**src/rtl/osd_glyph_fetch_ctrl.sv**
```systemverilog
// OSD glyph fetch controller.
// Takes one character code, reads its five-field descriptor (x, y, width,
// length, page) from the descriptor ROM, then walks the glyph rectangle
// row-major through the pattern ROM, emitting one registered pixel per cycle
// under valid/ready backpressure.
// Optional feature macro: OSD_PIX_COORD_EN adds pix_col/pix_row outputs that
// carry the glyph-relative coordinate of each emitted pixel.
module osd_glyph_fetch_ctrl #(
  parameter int PAGES         = 2,
  parameter int PNG_W         = 64,
  parameter int PNG_H         = 64,
  parameter int MSB_BPP       = 8,
  parameter int LAST_CHAR     = 383,
  parameter int CHAR_ENCODING = 12,
  localparam int DA_W = $clog2((LAST_CHAR-31)*6),
  localparam int PA_W = $clog2(PAGES*PNG_W*PNG_H)
) (
  input  logic                       clk,
  input  logic                       rst,
  input  logic                       char_valid,
  input  logic [CHAR_ENCODING-1:0]   char_code,
  output logic                       char_ready,
  output logic [DA_W-1:0]            data_addr,
  input  logic [5*CHAR_ENCODING-1:0] data_in,
  output logic [PA_W-1:0]            pattern_addr,
  input  logic [MSB_BPP-1:0]         pattern_in,
  output logic                       pix_valid,
  input  logic                       pix_ready,
  output logic [MSB_BPP-1:0]         pix_data,
  output logic                       pix_eol,
  output logic                       pix_last,
  output logic                       busy,
  output logic                       err
`ifdef OSD_PIX_COORD_EN
  ,
  output logic [$clog2(PNG_W)-1:0]   pix_col,
  output logic [$clog2(PNG_H)-1:0]   pix_row
`endif
);

  localparam int CE  = CHAR_ENCODING;
  localparam int CE1 = CHAR_ENCODING + 1;

  // Code range and rectangle limits, pre-sized so every compare is same-width.
  localparam logic [CE-1:0]   CODE_MIN   = CE'(32);
  localparam logic [CE-1:0]   CODE_MAX   = CE'(LAST_CHAR);
  localparam logic [CE-1:0]   PG_LIM     = CE'(PAGES);
  localparam logic [CE:0]     W_LIM      = CE1'(PNG_W);
  localparam logic [CE:0]     H_LIM      = CE1'(PNG_H);
  localparam logic [DA_W-1:0] DESC_WORDS = DA_W'(6);
  localparam logic [PA_W-1:0] PG_SZ      = PA_W'(PNG_W*PNG_H);
  localparam logic [PA_W-1:0] ROW_SZ     = PA_W'(PNG_W);

  typedef enum logic [2:0] {
    S_IDLE,
    S_DESC,
    S_CHECK,
    S_SCAN,
    S_DRAIN
  } state_e;

  state_e              state_q, state_d;
  logic [DA_W-1:0]     data_addr_q, data_addr_d;
  logic [PA_W-1:0]     pattern_addr_q, pattern_addr_d;
  logic [CE-1:0]       x_q, x_d, y_q, y_d, w_q, w_d, l_q, l_d, pg_q, pg_d;
  logic [CE-1:0]       col_q, col_d, row_q, row_d;
  logic                pix_valid_q, pix_valid_d;
  logic [MSB_BPP-1:0]  pix_data_q, pix_data_d;
  logic                pix_eol_q, pix_eol_d;
  logic                pix_last_q, pix_last_d;
  logic                err_q, err_d;
`ifdef OSD_PIX_COORD_EN
  logic [$clog2(PNG_W)-1:0] pix_col_q, pix_col_d;
  logic [$clog2(PNG_H)-1:0] pix_row_q, pix_row_d;
`endif

  logic            load;
  logic            code_bad;
  logic            desc_bad;
  logic            desc_empty;
  logic            col_end;
  logic            row_end;
  logic [CE-1:0]   col_nx, row_nx;
  logic [CE:0]     x_end, y_end;

  // Linear pattern ROM address of (page, row, col); wraps at the ROM width.
  function automatic logic [PA_W-1:0] pix_addr(input logic [CE-1:0]   pg,
                                               input logic [PA_W-1:0] r,
                                               input logic [PA_W-1:0] c);
    return PA_W'(pg) * PG_SZ + r * ROW_SZ + c;
  endfunction

  // The output register may take a new pixel when empty or being drained.
  assign load     = !pix_valid_q || pix_ready;
  assign code_bad = (char_code < CODE_MIN) || (char_code > CODE_MAX);

  // Rectangle end points computed one bit wider so x+width cannot wrap.
  assign x_end      = {1'b0, x_q} + {1'b0, w_q};
  assign y_end      = {1'b0, y_q} + {1'b0, l_q};
  assign desc_bad   = (pg_q >= PG_LIM) || (x_end > W_LIM) || (y_end > H_LIM);
  assign desc_empty = (w_q == '0) || (l_q == '0);

  assign col_end = (col_q == w_q - CE'(1));
  assign row_end = (row_q == l_q - CE'(1));
  assign col_nx  = col_end ? '0 : col_q + CE'(1);
  assign row_nx  = col_end ? row_q + CE'(1) : row_q;

  // Next-state and datapath decode; everything holds unless a state acts on it.
  always_comb begin
    state_d        = state_q;
    data_addr_d    = data_addr_q;
    pattern_addr_d = pattern_addr_q;
    x_d            = x_q;
    y_d            = y_q;
    w_d            = w_q;
    l_d            = l_q;
    pg_d           = pg_q;
    col_d          = col_q;
    row_d          = row_q;
    pix_valid_d    = pix_valid_q;
    pix_data_d     = pix_data_q;
    pix_eol_d      = pix_eol_q;
    pix_last_d     = pix_last_q;
    err_d          = 1'b0;
`ifdef OSD_PIX_COORD_EN
    pix_col_d      = pix_col_q;
    pix_row_d      = pix_row_q;
`endif
    case (state_q)
      S_IDLE: begin
        if (char_valid) begin
          if (code_bad) begin
            err_d = 1'b1;
          end else begin
            data_addr_d = DA_W'(char_code - CODE_MIN) * DESC_WORDS;
            state_d     = S_DESC;
          end
        end
      end
      S_DESC: begin
        x_d     = data_in[5*CE-1 -: CE];
        y_d     = data_in[4*CE-1 -: CE];
        w_d     = data_in[3*CE-1 -: CE];
        l_d     = data_in[2*CE-1 -: CE];
        pg_d    = data_in[CE-1:0];
        state_d = S_CHECK;
      end
      S_CHECK: begin
        if (desc_bad) begin
          err_d   = 1'b1;
          state_d = S_IDLE;
        end else if (desc_empty) begin
          state_d = S_IDLE;
        end else begin
          col_d          = '0;
          row_d          = '0;
          pattern_addr_d = pix_addr(pg_q, PA_W'(y_q), PA_W'(x_q));
          state_d        = S_SCAN;
        end
      end
      S_SCAN: begin
        if (load) begin
          pix_data_d     = pattern_in;
          pix_valid_d    = 1'b1;
          pix_eol_d      = col_end;
          pix_last_d     = col_end && row_end;
`ifdef OSD_PIX_COORD_EN
          pix_col_d      = $clog2(PNG_W)'(col_q);
          pix_row_d      = $clog2(PNG_H)'(row_q);
`endif
          col_d          = col_nx;
          row_d          = row_nx;
          pattern_addr_d = pix_addr(pg_q, PA_W'(y_q) + PA_W'(row_nx),
                                    PA_W'(x_q) + PA_W'(col_nx));
          if (col_end && row_end) state_d = S_DRAIN;
        end
      end
      S_DRAIN: begin
        if (pix_valid_q && pix_ready) begin
          pix_valid_d = 1'b0;
          pix_eol_d   = 1'b0;
          pix_last_d  = 1'b0;
          state_d     = S_IDLE;
        end
      end
      default: state_d = S_IDLE;
    endcase
  end

  // State and datapath registers, cleared asynchronously on rst.
  always_ff @(posedge clk or posedge rst) begin
    if (rst) begin
      state_q        <= S_IDLE;
      data_addr_q    <= '0;
      pattern_addr_q <= '0;
      x_q            <= '0;
      y_q            <= '0;
      w_q            <= '0;
      l_q            <= '0;
      pg_q           <= '0;
      col_q          <= '0;
      row_q          <= '0;
      pix_valid_q    <= 1'b0;
      pix_data_q     <= '0;
      pix_eol_q      <= 1'b0;
      pix_last_q     <= 1'b0;
      err_q          <= 1'b0;
`ifdef OSD_PIX_COORD_EN
      pix_col_q      <= '0;
      pix_row_q      <= '0;
`endif
    end else begin
      state_q        <= state_d;
      data_addr_q    <= data_addr_d;
      pattern_addr_q <= pattern_addr_d;
      x_q            <= x_d;
      y_q            <= y_d;
      w_q            <= w_d;
      l_q            <= l_d;
      pg_q           <= pg_d;
      col_q          <= col_d;
      row_q          <= row_d;
      pix_valid_q    <= pix_valid_d;
      pix_data_q     <= pix_data_d;
      pix_eol_q      <= pix_eol_d;
      pix_last_q     <= pix_last_d;
      err_q          <= err_d;
`ifdef OSD_PIX_COORD_EN
      pix_col_q      <= pix_col_d;
      pix_row_q      <= pix_row_d;
`endif
    end
  end

  assign char_ready   = (state_q == S_IDLE);
  assign data_addr    = data_addr_q;
  assign pattern_addr = pattern_addr_q;
  assign pix_valid    = pix_valid_q;
  assign pix_data     = pix_data_q;
  assign pix_eol      = pix_eol_q;
  assign pix_last     = pix_last_q;
  assign err          = err_q;
  assign busy         = (state_q != S_IDLE) || pix_valid_q;
`ifdef OSD_PIX_COORD_EN
  assign pix_col      = pix_col_q;
  assign pix_row      = pix_row_q;
`endif

endmodule

```
**config.mk**
```make
export PLATFORM = asap7
export DESIGN_NAME = osd_glyph_fetch_ctrl
export DESIGN_NICKNAME = d
export VERILOG_FILES = /design/src/rtl/osd_glyph_fetch_ctrl.sv
export SDC_FILE = /design/constraint.sdc
export NUM_CORES = 1
export LEC_CHECK = 0
export BUFFER_PORTS_ARGS = -buffer_cell BUFx2_ASAP7_75t_R
export CORE_MARGIN = 1
export CORE_UTILIZATION = 50
export CORNER = TC
export CTS_BUF_LIST = BUFx8_ASAP7_75t_R BUFx16f_ASAP7_75t_R
export DETAILED_ROUTE_END_ITERATION = 12
export GPL_TIMING_DRIVEN = 0
export PLACE_DENSITY_LB_ADDON = 0.1
export SYNTH_ARGS = -nofsm -noshare
export SYNTH_HDL_FRONTEND = slang
export SYNTH_SLANG_ARGS = --single-unit
```
**constraint.sdc**
```tcl
# times in ps, capacitances in fF
create_clock -name clk -period 1814 [get_ports clk]
set_clock_uncertainty 20 [all_clocks]
set_input_delay 362.8 -clock clk [delete_from_list [all_inputs] [get_ports clk]]
set_output_delay 362.8 -clock clk [all_outputs]
set_load 1 [all_outputs]
```
======== Word-level counts from Yosys, hierarchy flattened ========
Index checks and enable logic that the tools add are counted.
operators by class
  $add $sub $neg .......................... 13
  multipliers ............................. 1
  order comparisons ....................... 5
  eq/ne operators ......................... 13
  muxes and demuxes ....................... 31
  bitwise operators ....................... 1
  reductions and logical operators ........ 20
operator list
  cell                                                                                  number
  12-bit two-way mux                                                                    6
  12-bit case mux with 2 select lines                                                   2
  12-bit by 12-bit adder with 13-bit output                                             3
  13-bit adder                                                                          3
  13-bit two-way mux                                                                    3
  13-bit by 7-bit > comparator with 1-bit output, second input constant                 2
  13-bit case mux with 2 select lines                                                   1
  12-bit by 1-bit adder with 12-bit output, second input constant                       2
  12-bit == test                                                                        2
  12-bit zero test                                                                      2
  12-bit by 1-bit subtractor with 12-bit output, second input constant                  2
  3-bit two-way mux                                                                     5
  3-bit case mux with 5 select lines                                                    1
  2-bit != test, second input constant                                                  7
  13-bit by 12-bit adder with 13-bit output                                             1
  12-bit by 2-bit greater-or-equal comparator with 1-bit output, second input constant  1
  12-bit by 9-bit > comparator with 1-bit output, second input constant                 1
  12-bit by 6-bit < comparator with 1-bit output, second input constant                 1
  12-bit by 2-bit multiplier with 11-bit output, second input constant                  1
  12-bit by 6-bit subtractor with 12-bit output, second input constant                  1
  1-bit case mux with 2 select lines                                                    4
  7-bit adder                                                                           1
  1-bit two-way mux                                                                     7
  3-bit by 2-bit == test with 1-bit output, second input constant                       2
  14 further kinds                                                                      23
word-level totals
  flip-flop bits (word level) ............. 123
  bits of input ports ..................... 84
  output and inout bits ................... 39

======== Depth between registers and ports, before layout ========
  depth in word-level cells ............... 8
  gate-level depth with buffers ........... 23

======== Worst setup path after synthesis ========
No wires, ideal clock.
  kind .................................... register -> register
  start ................................... register w_q[4]
  end ..................................... register pattern_addr_q[10], in the netlist pattern_addr[10]
  arrival ................................. 762.8 ps
  required time ........................... 1767.1 ps
  slack ................................... 1004.2 ps
  cell stages (with the launch flop) ...... 23
  path buffers ............................ 3
  cells stage by stage .................... DFFASRHQNx1 BUFx3 AND4x1 AND4x2 XNOR2x2 OR2x2 BUFx6f OR3x1 BUFx3 NOR2x1 XNOR2x1 FAx1 INVx1 FAx1 XOR2x2 AND3x1 AO32x1 AO222x2 AND3x1 XNOR2x2 AND2x2 AO221x1 OAI21x1
between the ends
  word-level cells in the longest chain between the ends .. 8
RTL lines
  element                                        line  RTL
  from (decl)                                    65    logic [CE-1:0] x_q, x_d, y_q, y_d, w_q, w_d, l_q, l_d, pg_q, pg_d;
  from (signal assigned)                         218   w_q <= w_d;
  12-bit by 1-bit subtractor with 12-bit output  103   assign col_end = (col_q == w_q - CE'(1));
  12-bit == test                                 103
  12-bit two-way mux                             106   assign row_nx = col_end ? row_q + CE'(1) : row_q;
  7-bit adder                                    173   pattern_addr_d = pix_addr(pg_q, PA_W'(y_q) + PA_W'(row_nx),
  13-bit adder (2 in series)                     90    return PA_W'(pg) * PG_SZ + r * ROW_SZ + c;
  13-bit two-way mux                             162   if (load) begin
  13-bit case mux with 2 select lines            129   case (state_q)
  to (signal assigned)                           215   pattern_addr_q <= pattern_addr_d;
  to (decl)                                      64    logic [PA_W-1:0] pattern_addr_q, pattern_addr_d;
Parallel ways exist; a longest one is shown, timed or not. The select of a mux whose other input is x is not followed.
A chain may end at the register's enable or synchronous reset.

======== Worst setup path in the final report ========
Same ends and word-level chain as after synthesis.

==> results.py <==
metrics = {
    "routing": {
        "viasPerCell": 6.99,
        "wl_m3_um": 1490,
        "wl_m2_um": 1110,
        "drc_errors": 0,
        "drt-initial-drc-count": 174,
        "wl_m4_um": 206,
        "wl_per_cell_um": 2.08,
        "antenna_left": 0,
        "drt_first_pass_iters": 3,
        "vias": 9764,
        "wirelength_um": 2910,
    },
    "clocking": {
        "numCtsBuffers": 17,
        "clkTransAtPathRegs_ps": 13,
        "hold_buffers": 0,
        "cts_resized": 0,
        "clock-sinks": 123,
        "cts_buffer_depth": 2,
        "cts_tree": "built",
        "cts_root_buf": "BUFx8",
        "clk_latency_ps": 80,
        "postCtsSetupRepairBufs": 0,
        "cts_htree_levels": 4,
    },
    "logic_synthesis": {
        "synthTopCellsByArea": "DFFASRHQNx1 34%, XNOR2x2 11%, OA21x2 7.0%, NAND2x1 4.9%, FAx1 3.7%",
        "synthCells": 998,
        "ys_types": 52,
        "synth_seq_cells": 123,
        "netlist_area_um2": 139,
        "ys_seq_area_share_pct": 33.5,
        "synthFlopType": "DFFASRHQNx1",
        "yosysTopAreaCell": "DFFASRHQNx1",
        "ys_warn_count": 1,
        "async_flop_share_pct": 100,
        "synth_top_area_share_pct": 33.5,
        "synth_area_per_cell_um2": 0.139,
    },
    "sta": {
        "finalHoldViolCount": 0,
        "period_share_pct": 48.5,
        "setup_violations": 0,
        "timing.fmax_mhz": 1140,
        "final_max_slew_viol_count": 0,
        "worst_pin_slew_ps": 182,
        "period_needed_ps": 879,
        "maxSlewHeadroom_pct": 43.3,
        "rsz0062_at_grt": "false",
        "setup-tns-final_ps": 0,
    },
    "cells_and_area": {
        "final_area_um2": 164,
        "final_common_cell": "BUFx2",
        "final_cell_mix": "168 x BUFx2, 123 x DFFASRHQNx1, 123 x TIEHIx1, 111 x INVx1, 98 x XNOR2x2",
        "final_util_pct": 60.0,
        "drive_gt1_share_pct": 42.3,
        "final_nets": 1371,
        "antenna_cells": 0,
        "synthToLayoutAreaGrowth_pct": 18.2,
    },
    "critical_path": {
        "crit_type": "reg -> reg",
        "worstPathRequired_ps": 1850,
        "cp.arrival_ps": 915,
        "reg2reg_depth": 22,
        "crit_fanout": 8,
        "r2r_slack_ps": 935,
        "worst_setup_path_start_kind": "register",
        "reg2reg_to": "pattern_addr[10]",
        "cp-end-kind": "register",
        "reg2reg_from": "w_q[4]",
    },
    "power_and_ir_drop": {
        "sw_frac_of_total_pct": 39.6,
        "power_density_mw_per_mm2": 4600,
        "total_power_uw": 756,
        "power_frac_seq_pct": 21.6,
        "p_int_uw": 456,
        "pwr-share-clk_pct": 14.5,
        "pwr-share-comb_pct": 63.9,
        "netSwitchingPower_uw": 300,
        "power.leakage_uw": 0.123,
        "ir_drop_mv": 2.43,
    },
    "placement": {
        "hpwl_um": 2260,
        "gp_congestion": 0.554,
        "port_buffers": 121,
        "placed_area_um2": 158,
    },
    "die": {
        "dieWidth_um": 18.7,
        "core_um2": 274,
        "die_area_um2": 349,
        "die_y_um": 18.7,
        "ios": 123,
        "rows": 61,
        "initial_core_util_pct": 50.8,
    },
    "global_route": {
        "grt_pass1_vias": 9191,
        "grt_pass1_wl_um": 4550,
        "grt_max_degree": 56,
        "overflow": 0,
        "grt_util_all_layers_pct": 10.3,
    },
    "min_path": {
        "hold_depth": 1,
        "holdPathEnd": "pattern_addr[4]",
        "hp-class": "reg -> reg",
        "hold_start": "pattern_addr[4]",
    },
    "outcome": {
        "status": "completed",
    },
    "run": {
        "maxCapViolCount": 0,
    },
}
-- metrics by stage --
stage               hold WS [ps]  worst slack (ps)  std cells
CTS                         37.0               942       1397
global route                37.5               910       1397
global placement            36.8               942       1363
floorplan                   34.8              1004       1120
finish                      36.3               935       1397
detailed placement          37.3               940       1365
-- Yosys cell counts, types with 12 or more instances --
library cell,number
FAx1,25
OR2x2,22
NAND2x1,78
OR3x1,31
XNOR2x2,98
DFFASRHQNx1,123
BUFx2,47
OAI21x1,23
OR4x1,12
MAJx2,33
AO21x1,52
NOR2x1,25
INVx1,112
AND3x1,43
OA21x2,95
XOR2x2,18
AND2x2,28
AOI21x1,22
-- area by class of cell --
cell class | instances | area [um^2]
clock buffer | 18 | 5.48
inverter | 113 | 5.00
fill | 1555 | 110
sequential | 123 | 46.6
clock inverter | 14 | 1.18
tie | 124 | 5.42
buffer | 63 | 5.26
timing repair buffer | 123 | 9.70
tap | 122 | 3.56
multi-input combinational | 697 | 82.2
-- worst max-delay path by stage --
stage / from / to
detailed placement: w_q[4] / pattern_addr[12]
floorplan: w_q[4] / pattern_addr[10]
global route: w_q[4] / pattern_addr[12]
CTS: w_q[4] / pattern_addr[12]
finish: w_q[4] / pattern_addr[10]
global placement: w_q[4] / pattern_addr[10]
-- routing by layer --
layer | share of wire, % | GRT usage, % | up-vias
M3 | 51 | 21.5 | 489
M1 | - | - | 3679
M4 | 7.1 | 2.50 | 103
M7 | 0 | 0 | -
M2 | 38 | 23.4 | 5493
M6 | 0 | 0 | 0
M5 | 3.4 | 2.99 | 0
-- power groups by stage --
| stage | sequential (uW) | clock, uW | combinational (uW) |
|---|---|---|---|
| 2_1_floorplan | 159 | 0 | 426 |
| 3_3_place_gp | 165 | 0 | 480 |
| 3_5_place_dp | 165 | 0 | 483 |
| 4_1_cts | 163 | 111 | 485 |
| 5_1_grt | 166 | 113 | 506 |
| 6_report | 163 | 110 | 483 |
-- registers in the layout (all words and copies together) (netlist names) --
register,flops
pattern_addr,13
col_q,12
l_q,12
pg_q,12
row_q,12
w_q,12
x_q,12
y_q,12
data_addr,11
pix_data,8
state_q,3
err,1
pix_eol,1
pix_last,1
pix_valid,1
-- critical path, cell delays in order, from the launching register on --
cell and delay, ps:
DFFASRHQNx1 67, BUFx3 34, AND4x1 47, AND4x2 40
XNOR2x2 38, OR2x2 25, BUFx6f 20, OR3x1 27
BUFx3 27, NOR2x1 18, XNOR2x1 30, FAx1 62
INVx1 22, FAx1 100, XOR2x2 59, AND3x1 25
AO32x1 28, AO222x2 28, AND3x1 33, XNOR2x2 38
AND2x2 19, AO221x1 34, OAI21x1 10
-- cells by family (layout without fill, tap and decap cells) --
kind of cell,after synthesis,after routing,synth area share [%]
xor gates and xnor gates,124,124,14.4
adders and majority gates,58,58,6.78
AOI/OAI and AO/OA,239,239,19.2
and+or+nand+nor,276,276,18.7
DFF,123,123,33.5
other,2,124,0.0629
buffers and inverters,176,331,7.35
Power figures use the tool's default switching activity.
